File: src/rtl/mc_control_fsm.sv
// -----------------------------------------------------------------------------
// mc_control_fsm
//   Main controller for a multi-cycle MIPS datapath. A Moore FSM walks each
//   instruction through FETCH / DECODE / EXECUTE / MEM / WB. It steers the PC,
//   the memory, the register file and the IR/MDR/A/B/ALUOut stage registers.
//   Memory states stall on mem_ready. A stall that runs too long is aborted
//   back to FETCH. Illegal opcodes and memory aborts are reported on err.
//
// Build option:
//   MC_CONTROL_ADDI_EN  - when defined, opcode 001000 (addi) is executed
//                         through ADDI_EXEC/ADDI_WB. When undefined those states
//                         do not exist and addi is treated as illegal.
//
// Parameters:
//   MEM_TIMEOUT  (1..255) wait cycles a memory state tolerates before abort
//   ERR_STICKY   1 = err holds until reset, 0 = err is a one-cycle pulse
//
// Ports:
//   clk, rst_n     rising-edge clock, asynchronous active-low reset
//   opcode[5:0]    IR[31:26], valid from DECODE onward
//   zero           ALU zero flag (conditional branch)
//   mem_ready      memory completes the current access this cycle
//   pc_en          PC load enable = pc_write | (pc_write_cond & zero)
//   i_or_d         memory address select (0 = PC, 1 = ALUOut)
//   mem_read/mem_write          memory requests
//   ir_write/mdr_write/ab_write/aluout_write   stage-register load enables
//   reg_write, reg_dst, mem_to_reg             register-file write controls
//   alu_src_a, alu_src_b[1:0], alu_op[1:0]     ALU operand/op selects
//   pc_source[1:0] next-PC select (00 ALU, 01 ALUOut, 10 jump target)
//   err            illegal opcode or memory timeout
//   state[3:0]     current state code (debug)
// -----------------------------------------------------------------------------
module mc_control_fsm #(
    parameter int unsigned MEM_TIMEOUT = 255,
    parameter int unsigned ERR_STICKY  = 1
) (
    input  logic       clk,
    input  logic       rst_n,
    input  logic [5:0] opcode,
    input  logic       zero,
    input  logic       mem_ready,
    output logic       pc_en,
    output logic       i_or_d,
    output logic       mem_read,
    output logic       mem_write,
    output logic       ir_write,
    output logic       mdr_write,
    output logic       ab_write,
    output logic       aluout_write,
    output logic       reg_write,
    output logic       reg_dst,
    output logic       mem_to_reg,
    output logic       alu_src_a,
    output logic [1:0] alu_src_b,
    output logic [1:0] alu_op,
    output logic [1:0] pc_source,
    output logic       err,
    output logic [3:0] state
);

    localparam logic [3:0] S_FETCH     = 4'd0;
    localparam logic [3:0] S_DECODE    = 4'd1;
    localparam logic [3:0] S_MEM_ADDR  = 4'd2;
    localparam logic [3:0] S_MEM_READ  = 4'd3;
    localparam logic [3:0] S_MEM_WB    = 4'd4;
    localparam logic [3:0] S_MEM_WRITE = 4'd5;
    localparam logic [3:0] S_R_EXEC    = 4'd6;
    localparam logic [3:0] S_R_WB      = 4'd7;
    localparam logic [3:0] S_BRANCH    = 4'd8;
    localparam logic [3:0] S_JUMP      = 4'd9;
    localparam logic [3:0] S_ILLEGAL   = 4'd15;

    localparam logic [5:0] OP_RTYPE = 6'b000000;
    localparam logic [5:0] OP_J     = 6'b000010;
    localparam logic [5:0] OP_BEQ   = 6'b000100;
    localparam logic [5:0] OP_LW    = 6'b100011;
    localparam logic [5:0] OP_SW    = 6'b101011;

`ifdef MC_CONTROL_ADDI_EN
    localparam logic [3:0] S_ADDI_EXEC = 4'd10;
    localparam logic [3:0] S_ADDI_WB   = 4'd11;
    localparam logic [5:0] OP_ADDI     = 6'b001000;
`endif

    // Compared against count+1, so one extra bit avoids wrap at 255.
    localparam logic [8:0] TIMEOUT_C    = 9'(MEM_TIMEOUT);
    localparam logic       ERR_STICKY_C = (ERR_STICKY != 32'd0);

    logic [3:0] state_r;
    logic [3:0] state_nxt_s;
    logic [7:0] wait_cnt_r;
    logic       err_r;
    logic       wait_state_s;
    logic       timeout_s;
    logic       err_event_s;
    logic       pc_write_s;
    logic       pc_write_cond_s;

    // The states that hold for a memory handshake.
    assign wait_state_s = (state_r == S_FETCH) || (state_r == S_MEM_READ) ||
                          (state_r == S_MEM_WRITE);

    // The abort fires on the wait cycle that brings the count up to MEM_TIMEOUT.
    // A ready in that same cycle takes priority.
    assign timeout_s = wait_state_s && !mem_ready &&
                       (({1'b0, wait_cnt_r} + 9'd1) == TIMEOUT_C);

    assign err_event_s = timeout_s || (state_nxt_s == S_ILLEGAL);

    // State register.
    always_ff @(posedge clk or negedge rst_n) begin
        if (!rst_n) begin
            state_r <= S_FETCH;
        end else begin
            state_r <= state_nxt_s;
        end
    end

    // Wait counter. It is zero whenever no stall is in progress, so every
    // entry to a memory state (including re-entry after an abort) starts at 0.
    always_ff @(posedge clk or negedge rst_n) begin
        if (!rst_n) begin
            wait_cnt_r <= 8'd0;
        end else if (wait_state_s && !mem_ready && !timeout_s) begin
            wait_cnt_r <= wait_cnt_r + 8'd1;
        end else begin
            wait_cnt_r <= 8'd0;
        end
    end

    // Error flag. It is raised on the edge that enters ILLEGAL or that takes
    // a timeout abort.
    always_ff @(posedge clk or negedge rst_n) begin
        if (!rst_n) begin
            err_r <= 1'b0;
        end else if (ERR_STICKY_C) begin
            err_r <= err_r | err_event_s;
        end else begin
            err_r <= err_event_s;
        end
    end

    // Next-state logic.
    always_comb begin
        state_nxt_s = S_FETCH;
        case (state_r)
            S_FETCH: begin
                // A timeout re-enters FETCH. The counter restarts on its own.
                if (mem_ready) begin
                    state_nxt_s = S_DECODE;
                end else begin
                    state_nxt_s = S_FETCH;
                end
            end
            S_DECODE: begin
                case (opcode)
                    OP_LW, OP_SW: state_nxt_s = S_MEM_ADDR;
                    OP_RTYPE:     state_nxt_s = S_R_EXEC;
                    OP_BEQ:       state_nxt_s = S_BRANCH;
                    OP_J:         state_nxt_s = S_JUMP;
`ifdef MC_CONTROL_ADDI_EN
                    OP_ADDI:      state_nxt_s = S_ADDI_EXEC;
`endif
                    default:      state_nxt_s = S_ILLEGAL;
                endcase
            end
            S_MEM_ADDR: begin
                if (opcode == OP_SW) begin
                    state_nxt_s = S_MEM_WRITE;
                end else begin
                    state_nxt_s = S_MEM_READ;
                end
            end
            S_MEM_READ: begin
                if (mem_ready) begin
                    state_nxt_s = S_MEM_WB;
                end else if (timeout_s) begin
                    state_nxt_s = S_FETCH;
                end else begin
                    state_nxt_s = S_MEM_READ;
                end
            end
            S_MEM_WRITE: begin
                if (mem_ready || timeout_s) begin
                    state_nxt_s = S_FETCH;
                end else begin
                    state_nxt_s = S_MEM_WRITE;
                end
            end
            S_R_EXEC:    state_nxt_s = S_R_WB;
`ifdef MC_CONTROL_ADDI_EN
            S_ADDI_EXEC: state_nxt_s = S_ADDI_WB;
`endif
            // Write-back, BRANCH, JUMP, ILLEGAL and the unused codes all
            // return to FETCH.
            default:     state_nxt_s = S_FETCH;
        endcase
    end

    // Output decode. The outputs come from the state. Only the handshake
    // completions in FETCH/MEM_READ look at mem_ready.
    always_comb begin
        i_or_d          = 1'b0;
        mem_read        = 1'b0;
        mem_write       = 1'b0;
        ir_write        = 1'b0;
        mdr_write       = 1'b0;
        ab_write        = 1'b0;
        aluout_write    = 1'b0;
        reg_write       = 1'b0;
        reg_dst         = 1'b0;
        mem_to_reg      = 1'b0;
        alu_src_a       = 1'b0;
        alu_src_b       = 2'b00;
        alu_op          = 2'b00;
        pc_source       = 2'b00;
        pc_write_s      = 1'b0;
        pc_write_cond_s = 1'b0;
        case (state_r)
            S_FETCH: begin
                mem_read   = 1'b1;
                alu_src_b  = 2'b01;
                ir_write   = mem_ready;
                pc_write_s = mem_ready;
            end
            S_DECODE: begin
                ab_write     = 1'b1;
                aluout_write = 1'b1;
                alu_src_b    = 2'b11;
            end
            S_MEM_ADDR: begin
                alu_src_a    = 1'b1;
                alu_src_b    = 2'b10;
                aluout_write = 1'b1;
            end
            S_MEM_READ: begin
                mem_read  = 1'b1;
                i_or_d    = 1'b1;
                mdr_write = mem_ready;
            end
            S_MEM_WB: begin
                reg_write  = 1'b1;
                mem_to_reg = 1'b1;
            end
            S_MEM_WRITE: begin
                mem_write = 1'b1;
                i_or_d    = 1'b1;
            end
            S_R_EXEC: begin
                alu_src_a    = 1'b1;
                alu_op       = 2'b10;
                aluout_write = 1'b1;
            end
            S_R_WB: begin
                reg_write = 1'b1;
                reg_dst   = 1'b1;
            end
            S_BRANCH: begin
                alu_src_a       = 1'b1;
                alu_op          = 2'b01;
                pc_write_cond_s = 1'b1;
                pc_source       = 2'b01;
            end
            S_JUMP: begin
                pc_write_s = 1'b1;
                pc_source  = 2'b10;
            end
`ifdef MC_CONTROL_ADDI_EN
            S_ADDI_EXEC: begin
                alu_src_a    = 1'b1;
                alu_src_b    = 2'b10;
                aluout_write = 1'b1;
            end
            S_ADDI_WB: begin
                reg_write = 1'b1;
            end
`endif
            // ILLEGAL and the unused codes drive nothing.
            default: begin
                pc_write_s = 1'b0;
            end
        endcase
    end

    assign pc_en = pc_write_s | (pc_write_cond_s & zero);
    assign err   = err_r;
    assign state = state_r;

endmodule

File: config.mk
export PLATFORM = ihp-sg13g2
export DESIGN_NAME = mc_control_fsm
export DESIGN_NICKNAME = d
export VERILOG_FILES = /design/src/rtl/mc_control_fsm.sv
export SDC_FILE = /design/constraint.sdc
export NUM_CORES = 1
export LEC_CHECK = 0
export ABC_AREA = 1
export BUFFER_PORTS_ARGS = -buffer_cell sg13g2_buf_2
export CAP_MARGIN = 20
export CORE_AREA = 24 24 87 90
export DETAILED_ROUTE_END_ITERATION = 6
export DIE_AREA = 0 0 111 114
export PLACE_DENSITY = 0.69
export SETUP_SLACK_MARGIN = 0.02
export SLEW_MARGIN = 20
export SYNTH_ARGS = -nofsm -noshare
export SYNTH_HDL_FRONTEND = slang
export SYNTH_SLANG_ARGS = --single-unit
File: constraint.sdc
create_clock -name clk -period 1.1 [get_ports clk]
set_clock_uncertainty 0.1 [all_clocks]
set_input_delay 0.165 -clock clk [delete_from_list [all_inputs] [get_ports clk]]
set_output_delay 0.165 -clock clk [all_outputs]
set_load 0.005 [all_outputs]
# Word-level counts from Yosys, hierarchy flattened
# Cells that the tools add are included.
# word_totals
regBits	13
latch_bits	0
mem_bits_rw	0
mem_bits_ro	0
input_bits	10
output_inout_bits	23
elab_cells	64
mem_count	0
# classes
addsub	2
n_mul	0
div	0
magnitude_cmp	0
n_eq_ne	15
shift	0
n_mux	24
bitwise	3
reduce_logical	17
# op_table
operator	n
one-hot mux 4 bit (6 select lines)	1
== test 4 x 3 -> 1 bit (second input constant)	4
one-hot mux 4 bit (4 select lines)	1
2-to-1 mux 1 bit	13
== test 4 bit (second input constant)	3
== test 6 bit (second input constant)	2
adder 8 x 1 -> 9 bit (second input constant)	1
== test 9 x 8 -> 1 bit (second input constant)	1
2-to-1 mux 3 bit	3
adder 8 x 1 -> 8 bit (second input constant)	1
== test 4 x 2 -> 1 bit (second input constant)	2
2-to-1 mux 8 bit	1
one-hot mux 2 bit (2 select lines)	2
OR reduction 2 bit	4
== test 6 x 2 -> 1 bit (second input constant)	1
== test 6 x 3 -> 1 bit (second input constant)	1
logical NOT 6 bit	1
one-hot mux 2 bit (3 select lines)	1
OR reduction 3 bit	2
== test 4 x 1 -> 1 bit (second input constant)	1
logical NOT 4 bit	1
logical OR 1 bit	4
logical AND 1 bit	3
logical NOT 1 bit	2
4 further kinds	5

# Depth between registers and ports, before layout
# Gate-level depths: netlist of the first run.
# depth
depth_word	11
mapped_depth	11
mapped_depth_nobuf	11

# Least setup slack after synthesis of the first run
# OpenSTA, ideal clock, no wires.
# synth_timing
kind	reg-to-reg
from	register wait_cnt_r[0]
to	register wait_cnt_r[1]
setup_time_ps	125
arrival_ps	884
required_ps	875
setup_slack_ps	-9
path_stages_with_launch	9
path_buffers	1
period_less_slack_ps	1109
cell_sequence	dfrbpq_1 > nand2_2 > nor2_2 > nand4_1 > xnor2_1 > nand2_2 > nand3_1 > buf_4 > nor3_2
# synth_via
elab_chain_len	6
elab_cells_between_ends	7
cone_classes	2 x add/sub; 1 x eq/ne; 1 x mux; 3 x reduce/logical
# synth_lines
item	line_no	source
start, declared	91	logic [7:0] wait_cnt_r;
start signal, assigned	125	wait_cnt_r <= wait_cnt_r + 8'd1;
adder 8 x 1 -> 9 bit	106	(({1'b0, wait_cnt_r} + 9'd1) == TIMEOUT_C);
== test 9 x 8 -> 1 bit	106	
logical AND 1 bit	105	assign timeout_s = wait_state_s && !mem_ready &&
logical NOT 1 bit	124	end else if (wait_state_s && !mem_ready && !timeout_s) begin
logical AND 1 bit	124	
2-to-1 mux 8 bit *	124	
# Mark *: on every way between the ends. The rest lies on a longest branch, timed or not.

# Final worst setup path of the first run
# layout_timing
from	register wait_cnt_r[0]
to	register wait_cnt_r[7]
# Same word-level chain as after synthesis.

==> flow_metrics.env, run 1 <==
export IMPL_io_pins=33
export IMPL_synth_area_leaders="dfrbpq_1 (40%), nor2_1 (8.7%), inv_1 (7.9%)"
export IMPL_areaGrowthSynthToFinish_pct=79.0
export IMPL_synthTopCellsByCount="inv_1 (23), nor2_1 (19), dfrbpq_1 (13)"
export IMPL_final_setup_worst_slack_ns=-0.277
export IMPL_rows=16
export IMPL_nets=256
export IMPL_antenna_found_initial=0
export IMPL_grt_pass1_vias=1304
export IMPL_cp_common_cell="nand2_2"
export IMPL_grt_max_degree=9
export IMPL_tightest_slew_ns=0.185
export IMPL_synth_most_common_cell="inv_1"
export IMPL_status="finished with violations"
export IMPL_vias_per_cell=6.02
export IMPL_cp_slowest_cell="dfrbpq_2"
export IMPL_max_freq_mhz=726
export IMPL_fin_crit_sh_pct=125
export IMPL_grt_usage_pct=6.10
export IMPL_cts_root_buffer="buf_2"
export IMPL_grt_pass1_wl_microns=8580
export IMPL_die_area_sq_mm=0.0127
export IMPL_core_area_sq_mm=0.00380
export IMPL_start_kind="register"
export IMPL_synth_seq_cells=13
export IMPL_vias=1476
export IMPL_clk_latency_ns=0.18
export IMPL_overflow=0
export IMPL_postSynthAreaPerCell_sq_um=12.9
export IMPL_totalNegativeSetupSlack_ns=-4.68
export IMPL_start_util_pct=41.7
export IMPL_taps=0
export IMPL_slowest_delay_ns=0.23
export IMPL_synth_cells=123
export IMPL_crit_arrival_ns=1.33
export IMPL_synth_distinct_cells=23
export IMPL_cap_viol_max_count=0
export IMPL_finalHoldViolations=0
export IMPL_htree_levels=1
export IMPL_die_x_microns=111
export IMPL_place_congestion=0.525
export IMPL_fin_crit_ns=1.38
export IMPL_drv_fanout=0
export IMPL_synthFlopType="dfrbpq_1"
export IMPL_required_ns=1.06
export IMPL_ir_drop_uv=9980
export IMPL_synth_seq_area_share_pct=40.1
export IMPL_totalWireLength_microns=6500
export IMPL_drc=0
export IMPL_rsz0062_at_grt="yes"
export IMPL_yosysWarnings=1
export IMPL_static_leakage_power_uw=0.0840
export IMPL_synth_top_area_share_pct=40.1
export IMPL_cts_buffers=3
export IMPL_total_power_uw=2740
export IMPL_drv_slew=0
export IMPL_clk_pin_slew_ns=0.08
export IMPL_hp_class="in2async"
export IMPL_drtIter0Drc=138
export IMPL_endpoint_kind="register"
export IMPL_synth_area_sq_mm=0.00159
export IMPL_die_h_microns=114
export IMPL_relSlewSlack_pct=92.6
export IMPL_violations="setup timing"
export IMPL_crit_type="reg2reg"
export IMPL_drive_gt1_share_pct=43.3
export IMPL_io_buffers=32
export IMPL_cp_cell_sequence="nand2_2 > nor2_2 > buf_2 > nand3_1 > nand2_2 > nor3_2 > nand2_2 > buf_1 > nand3_1 > buf_4 > nor2b_1"
export IMPL_dp_hpwl_microns=3650
export IMPL_wl_per_cell_microns=26.5
export IMPL_yosys_area_top_type="dfrbpq_1"
export IMPL_power_density_mw_per_mm2=966
export IMPL_setup_violations=29
export IMPL_crit_path_max_fanout=8
export IMPL_first_pass_iters=4
export IMPL_antenna_cells=0
export IMPL_cts_sinks=13
export IMPL_synth_net_count=133
export IMPL_cts_tree="done"
export IMPL_cts_buffer_depth=2
export IMPL_reg2reg_slack_ns=-0.28
export IMPL_ant_nets=0
-- power breakdown --
group | internal (uW) | total (uW) | switching, uW
clock network | 57.9 | 166 | 108
logic | 903 | 1710 | 806
registers | 788 | 870 | 82.0
total | 1750 | 2740 | 996
-- worst max-delay path: cells and delay by family, from the launching register on --
family | cells | cell delay, ns
buf+inv | 3 | 0.31
simple gates | 8 | 0.61
flops | 1 | 0.23
-- placed cells by master, fill, tap and decap left out --
cell / synthesis / final
buf_4: 1 / 1
nor2b_2: 1 / 1
nand2_1: 11 / 6
a21oi_1: 6 / 4
o21ai_1: 1 / 1
dfrbpq_2: 0 / 7
inv_8: 0 / 1
nand2_2: 9 / 14
dfrbpq_1: 13 / 6
xnor2_1: 2 / 2
a21oi_2: 0 / 2
nor2b_1: 3 / 3
nand4_1: 3 / 3
nor2_2: 2 / 8
and2_1: 1 / 1
nand3_1: 8 / 8
buf_2: 0 / 45
inv_2: 1 / 6
nor2_1: 19 / 13
nor3_2: 5 / 9
nand3b_1: 1 / 1
buf_8: 0 / 10
and3_1: 1 / 1
nand2b_1: 3 / 3
xor2_1: 1 / 1
nor3_1: 7 / 3
inv_4: 0 / 2
inv_1: 23 / 16
buf_1: 1 / 67
-- sequential cells by signal, indices dropped and copies added (netlist names) --
register,cells
state,4
err,1
wait_cnt_r,8
-- cells by family (layout without fill, tap and decap cells) --
group,Yosys count,after routing,synth area share [%]
and+or+nand+nor,74,74,43.4
buffers and inverters,26,148,9.71
DFF,13,13,40.1
xor gates and xnor gates,3,3,2.74
AOI/OAI and AO/OA,7,7,4.00
-- stage by stage --
stage | setup slack (ns) | cells | hold slack (ns) | util, % | cell area (sq um)
2_1_floorplan | -0.000657 | 123 | 0.153 | - | 1600
3_3_place_gp | -0.0593 | 202 | 0.204 | 58.6 | 2230
3_5_place_dp | -0.260 | 202 | 0.212 | 58.6 | 2230
4_1_cts | -0.134 | 239 | 0.120 | 67.7 | 2580
5_1_grt | -0.415 | 245 | 0.115 | 74.7 | 2840
6_report | -0.277 | 245 | 0.124 | 74.7 | 2840
-- routing by layer --
metal	up-vias	wire (microns)	track usage [%]
Metal1	635	-	-
Metal2	706	3520	18.8
Metal3	135	2090	7.13
Metal4	0	889	0.154
Metal5	-	0	0
-- final cells by class --
| class | count | area [sq um] |
|---|---|---|
| timing repair buffer | 120 | 1120 |
| fill | 178 | 962 |
| multi-input combinational | 84 | 876 |
| sequential | 13 | 650 |
| inverter | 24 | 165 |
| clock buffer | 3 | 27.2 |
| clock inverter | 1 | 5.44 |
-- repair_timing --
item | in CTS | in global routing
hold buffers | 0 | 0
setup buffers | 33 | 12
pin swaps | 17 | 15
resized for setup | 24 | 37
endpoints found under the setup margin | 29 | 31
-- path summary, 6_finish.rpt --
| check | from | endpoint | depth (start not counted) |
|---|---|---|---|
| max in group asynchronous | rst_n | wait_cnt_r[2] | 2 |
| min in group clk | mem_ready | state[1] | 4 |
| hold / removal | rst_n | wait_cnt_r[0] | 1 |
| setup reg to reg | wait_cnt_r[0] | wait_cnt_r[7] | 11 |
| setup / recovery | wait_cnt_r[0] | wait_cnt_r[7] | 11 |
| hold reg to reg | err | err | 2 |
No activity file was read; power rests on OpenSTA's default activity.
==> run 2: changes to the inputs <==
--- a/config.mk
+++ b/config.mk
@@ -12,6 +12,7 @@
 export DETAILED_ROUTE_END_ITERATION = 6
 export DIE_AREA = 0 0 111 114
 export PLACE_DENSITY = 0.69
+export REMOVE_ABC_BUFFERS = 1
 export SETUP_SLACK_MARGIN = 0.02
 export SLEW_MARGIN = 20
 export SYNTH_ARGS = -nofsm -noshare
==> constraint.sdc (replaced) <==
create_clock -name clk -period 1.1 [get_ports clk]
set_clock_uncertainty 0.1 [all_clocks]
set_input_delay 0.165 -clock clk [delete_from_list [all_inputs] [get_ports clk]]
set_output_delay 0.165 -clock clk [all_outputs]
set_load 0.02 [all_outputs]
==> flow_metrics.env, run 2 (synthesis results as in run 1) <==
export IMPL_slowest_delay_ns=0.24
export IMPL_final_setup_worst_slack_ns=-0.175
export IMPL_grt_usage_pct=5.13
export IMPL_dpl_cell_area_sq_mm=0.00223
export IMPL_grt_pass1_vias=1129
export IMPL_antenna_found_initial=0
export IMPL_hp_class="in2async"
export IMPL_first_pass_iters=4
export IMPL_layout_commonest_cell="buf_1"
export IMPL_power_density_mw_per_mm2=1050
export IMPL_finalHoldViolations=0
export IMPL_totalNegativeSetupSlack_ns=-3.16
export IMPL_regMostFlops="wait_cnt_r"
export IMPL_tightest_slew_ns=0.191
export IMPL_drtIter0Drc=53
export IMPL_drc=0
export IMPL_fin_crit_sh_pct=116
export IMPL_cp_cell_sequence="nor2b_2 > nand2_2 > nand3_1 > nand2_1 > nor3_2 > nand2_2 > buf_1 > inv_2 > nor3_1 > inv_1 > nand3_1"
export IMPL_clk_pin_slew_ns=0.07
export IMPL_setup_violations=28
export IMPL_status="finished with violations"
export IMPL_die_h_microns=114
export IMPL_final_instance_count_excl_fill=232
export IMPL_layout_common_cells="buf_1 (54), buf_2 (39), inv_1 (18), buf_8 (15), nand2_2 (14)"
export IMPL_drv_fanout=0
export IMPL_totalWireLength_microns=5060
export IMPL_fin_crit_ns=1.28
export IMPL_place_congestion=0.523
export IMPL_drv_slew=0
export IMPL_areaGrowthSynthToFinish_pct=78.7
export IMPL_placedCellCount=201
export IMPL_cts_buffers=3
export IMPL_start_kind="register"
export IMPL_dp_hpwl_microns=3230
export IMPL_start_util_pct=41.7
export IMPL_holdBufCountCts=0
export IMPL_violations="setup timing"
export IMPL_metal4_length_microns=231
export IMPL_worstSetupPathDepth=11
export IMPL_core_area_sq_mm=0.00380
export IMPL_endpoint_kind="register"
export IMPL_drive_gt1_share_pct=43.5
export IMPL_vias=1228
export IMPL_grt_pass1_wl_microns=7290
export IMPL_wl_per_cell_microns=21.8
export IMPL_required_ns=1.05
export IMPL_fillCellCount=156
export IMPL_clk_latency_ns=0.17
export IMPL_cp_slowest_cell="dfrbpq_2"
export IMPL_rows=16
export IMPL_vias_per_cell=5.29
export IMPL_rsz0062_at_grt="yes"
export IMPL_crit_arrival_ns=1.23
export IMPL_max_freq_mhz=784
export IMPL_static_leakage_power_uw=0.0915
export IMPL_cts_root_buffer="buf_2"
export IMPL_ant_nets=0
export IMPL_overflow=0
export IMPL_taps=0
export IMPL_dr_wl_metal3_microns=1750
export IMPL_antenna_cells=0
export IMPL_die_x_microns=111
export IMPL_cp_top_family="simple AND/OR/NAND/NOR gates"
export IMPL_ir_drop_uv=8180
export IMPL_nets=243
export IMPL_io_buffers=32
export IMPL_wl_metal2_microns=3080
export IMPL_largest_register_ffs=8
export IMPL_htree_levels=1
export IMPL_stdcell_area_sq_mm=0.00284
export IMPL_rr_worst_depth=11
export IMPL_crit_path_max_fanout=5
export IMPL_crit_type="reg2reg"
export IMPL_relSlewSlack_pct=92.4
export IMPL_worst_path_buf_inv=3
export IMPL_cap_viol_max_count=0
export IMPL_die_area_sq_mm=0.0127
export IMPL_cts_buffer_depth=2
export IMPL_cts_sinks=13
export IMPL_io_pins=33
export IMPL_cts_tree="done"
export IMPL_grt_max_degree=9
==> run 2: changes by cell type in the layout (fill, tap and decap cells not counted), moves of 2 or more <==
cell and delta:
inv_2 -4, inv_4 +2, buf_8 +5, inv_1 +2, nor3_2 -2, nor3_1 +2, buf_1 -13, buf_2 -6
==> run 2: through the flow <==
stage	hold slack [ns]	utilization (%)	power (uW)	setup slack (ns)
2_1_floorplan	0.162	-	1460	-0.127
6_report	0.127	74.6	2990	-0.175
4_1_cts	0.118	68.3	2600	-0.130
5_1_grt	0.122	74.6	3170	-0.293
3_3_place_gp	0.201	58.5	2040	-0.0804
3_5_place_dp	0.216	58.5	2060	-0.173
==> run 2: report_power, final <==
group	switching, uW	total (uW)	internal (uW)
combinational	951	1960	1010
clock	94.6	152	57.6
sequential	87.1	877	790
total	1130	2990	1860
==> run 2: area by class of cell <==
type                    count  area (sq um)  share of cell area [%]
clock buffers               3          27.2                   0.959
flip-flops and latches     13           648                    22.8
inverters                  24           169                    5.95
repair buffers            107          1130                    39.9
multi-input cells          84           856                    30.2
clock inverters             1          5.44                   0.192
==> run 2: routing by layer <==
layer,track usage [%],up-vias,share of wire [%]
Metal5,0,-,0
Metal4,0,0,4.6
Metal3,6.22,44,35
Metal2,15.6,576,61
Metal1,-,608,-
==> run 2: timing repair <==
| action | in CTS | in global routing |
|---|---|---|
| pin swaps | 8 | 6 |
| setup endpoints to repair | 29 | 30 |
| setup buffers | 20 | 12 |
| gates resized for setup | 36 | 28 |
==> run 2: worst paths after layout <==
check                                    from             to  slack (ns)
worst min-delay path                    rst_n  wait_cnt_r[7]        0.13
worst max-delay path                 state[0]       state[1]       -0.18
worst max register to register       state[0]       state[1]       -0.18
min in group clk                    mem_ready       state[0]        0.15
worst min register to register  wait_cnt_r[0]  wait_cnt_r[0]        0.24
max in group asynchronous               rst_n  wait_cnt_r[0]        0.59
==> run 3: changes to the inputs <==
--- a/config.mk
+++ b/config.mk
@@ -6,12 +6,13 @@
 export NUM_CORES = 1
 export LEC_CHECK = 0
 export ABC_AREA = 1
-export BUFFER_PORTS_ARGS = -buffer_cell sg13g2_buf_2
+export BUFFER_PORTS_ARGS = -buffer_cell sg13g2_buf_1
 export CAP_MARGIN = 20
 export CORE_AREA = 24 24 87 90
 export DETAILED_ROUTE_END_ITERATION = 6
 export DIE_AREA = 0 0 111 114
 export PLACE_DENSITY = 0.69
+export RECOVER_POWER = 25
 export REMOVE_ABC_BUFFERS = 1
 export SETUP_SLACK_MARGIN = 0.02
 export SLEW_MARGIN = 20
==> flow_metrics.env, run 3 (synthesis results as in run 1) <==
export IMPL_fin_crit_sh_pct=130
export IMPL_endpoint_kind="register"
export IMPL_cp_common_cell="nand2_2"
export IMPL_fin_crit_ns=1.43
export IMPL_areaGrowthSynthToFinish_pct=84.8
export IMPL_drive_gt1_share_pct=38.5
export IMPL_reg2reg_slack_ns=-0.33
export IMPL_drv_slew=0
export IMPL_p_sw_share_pct=38.7
export IMPL_wl_per_cell_microns=24.9
export IMPL_final_setup_worst_slack_ns=-0.327
export IMPL_clkPwrFrac_pct=5.2
export IMPL_power_density_mw_per_mm2=1050
export IMPL_seqPwrFrac_pct=28.3
export IMPL_cts_tree="done"
export IMPL_ir_drop_uv=9700
export IMPL_worstReg2RegEnd="wait_cnt_r[5]"
export IMPL_cts_root_buffer="buf_2"
export IMPL_htree_levels=1
export IMPL_p_comb_share_pct=66.5
export IMPL_worst_path_buf_inv=2
export IMPL_max_freq_mhz=701
export IMPL_io_buffers=32
export IMPL_drv_fanout=0
export IMPL_overflow=0
export IMPL_status="finished with violations"
export IMPL_regMostFlops="wait_cnt_r"
export IMPL_vias=1387
export IMPL_totalWireLength_microns=6070
export IMPL_slowest_delay_ns=0.22
export IMPL_die_x_microns=111
export IMPL_crit_type="reg2reg"
export IMPL_largest_register_ffs=8
export IMPL_switchingPower_uw=1190
export IMPL_grt_usage_pct=5.73
export IMPL_static_leakage_power_uw=0.0873
export IMPL_stdcell_area_sq_mm=0.00293
export IMPL_taps=0
export IMPL_violations="setup timing"
export IMPL_cp_top_family="simple AND/OR/NAND/NOR gates"
export IMPL_antenna_cells=0
export IMPL_ant_nets=0
export IMPL_io_pins=33
export IMPL_setup_violations=28
export IMPL_relSlewSlack_pct=93.0
export IMPL_required_ns=1.05
export IMPL_drtIter0Drc=136
export IMPL_first_pass_iters=4
export IMPL_start_util_pct=41.7
export IMPL_totalNegativeSetupSlack_ns=-5.12
export IMPL_finalHoldViolations=0
export IMPL_die_area_sq_mm=0.0127
export IMPL_hp_class="in2async"
export IMPL_rr_worst_depth=10
export IMPL_antenna_found_initial=0
export IMPL_cts_buffers=3
export IMPL_holdBufCountCts=0
export IMPL_grt_pass1_vias=1197
export IMPL_place_ws_ns=-0.119
export IMPL_nets=255
export IMPL_total_power_uw=3070
export IMPL_r2r_start="wait_cnt_r[1]"
export IMPL_cts_buffer_depth=2
export IMPL_vias_per_cell=5.68
export IMPL_core_area_sq_mm=0.00380
export IMPL_layout_common_cells="buf_1 (82), buf_2 (22), inv_1 (17), buf_8 (17), nand2_2 (16)"
export IMPL_rows=16
export IMPL_cap_viol_max_count=0
export IMPL_layout_commonest_cell="buf_1"
export IMPL_place_congestion=0.522
export IMPL_clk_pin_slew_ns=0.08
export IMPL_start_kind="register"
export IMPL_tightest_slew_ns=0.177
export IMPL_crit_path_max_fanout=4
export IMPL_p_int_uw=1880
export IMPL_fillCellCount=140
export IMPL_dpl_cell_area_sq_mm=0.00217
export IMPL_grt_max_degree=9
export IMPL_rsz0062_at_grt="yes"
export IMPL_crit_arrival_ns=1.38
export IMPL_grt_pass1_wl_microns=8010
export IMPL_cp_slowest_cell="dfrbpq_2"
export IMPL_die_h_microns=114
export IMPL_worstSetupPathDepth=10
export IMPL_drc=0
export IMPL_dp_hpwl_microns=3240
export IMPL_clk_latency_ns=0.18
export IMPL_cts_sinks=13
export IMPL_cp_cell_sequence="nand2_2 > nor2_2 > buf_1 > nand3_1 > nand2_2 > nor3_2 > nand2_2 > nand3_1 > buf_2 > nor2_1"
[run 3: per-stage QoR]
step / std cells / utilization (%) / hold slack (ns)
6_report: 244 / 77.1 / 0.172
5_1_grt: 244 / 77.1 / 0.172
4_1_cts: 235 / 70.1 / 0.171
3_5_place_dp: 203 / 57.0 / 0.199
3_3_place_gp: 203 / 57.0 / 0.199
2_1_floorplan: 121 / - / 0.162
[run 3: repair_timing]
item,CTS,global route
endpoints found under the setup margin,30,32
gates resized for setup,60,33
setup buffers,28,14
pin swaps,11,15
[run 3: layout make-up]
type / count / area, sq um / area share, %
clock buffers: 3 / 27.2 / 0.928
clock inverters: 1 / 5.44 / 0.186
inverters: 24 / 152 / 5.19
multi-input cells: 84 / 884 / 30.1
flip-flops and latches: 13 / 651 / 22.2
repair buffers: 119 / 1210 / 41.4
[run 3: how the worst max path moves through the flow]
stage | end | slack (ns) | from
finish | wait_cnt_r[5] | -0.33 | wait_cnt_r[1]
global route | wait_cnt_r[5] | -0.39 | wait_cnt_r[2]
CTS | wait_cnt_r[6] | -0.11 | wait_cnt_r[0]
detailed placement | err | -0.12 | opcode[4]
global placement | err | -0.08 | opcode[4]
floorplan | wait_cnt_r[1] | -0.13 | wait_cnt_r[0]
[run 3: power groups by stage]
stage / clock network, uW / logic (uW) / registers, uW
final: 160 / 2040 / 867
after global routing: 175 / 2160 / 874
after CTS: 155 / 1580 / 856
after detailed placement: 0 / 1110 / 852
after global placement: 0 / 1090 / 852
after floorplan: 0 / 563 / 895
[run 3: metal layers]
metal	wire, microns	part of all wire, %	up-vias	GRT usage, %
Metal1	-	-	635	-
Metal5	17	0.28	-	0
Metal4	606	10	2	0.231
Metal3	2100	35	98	6.93
Metal2	3340	55	652	17.2
[run 3: worst register-to-register path: cells and delay by family (launching register included)]
family,cells,stage delay (ns)
AND/OR/NAND/NOR,8,0.70
buffers and inverters,2,0.26
flip-flops,1,0.22
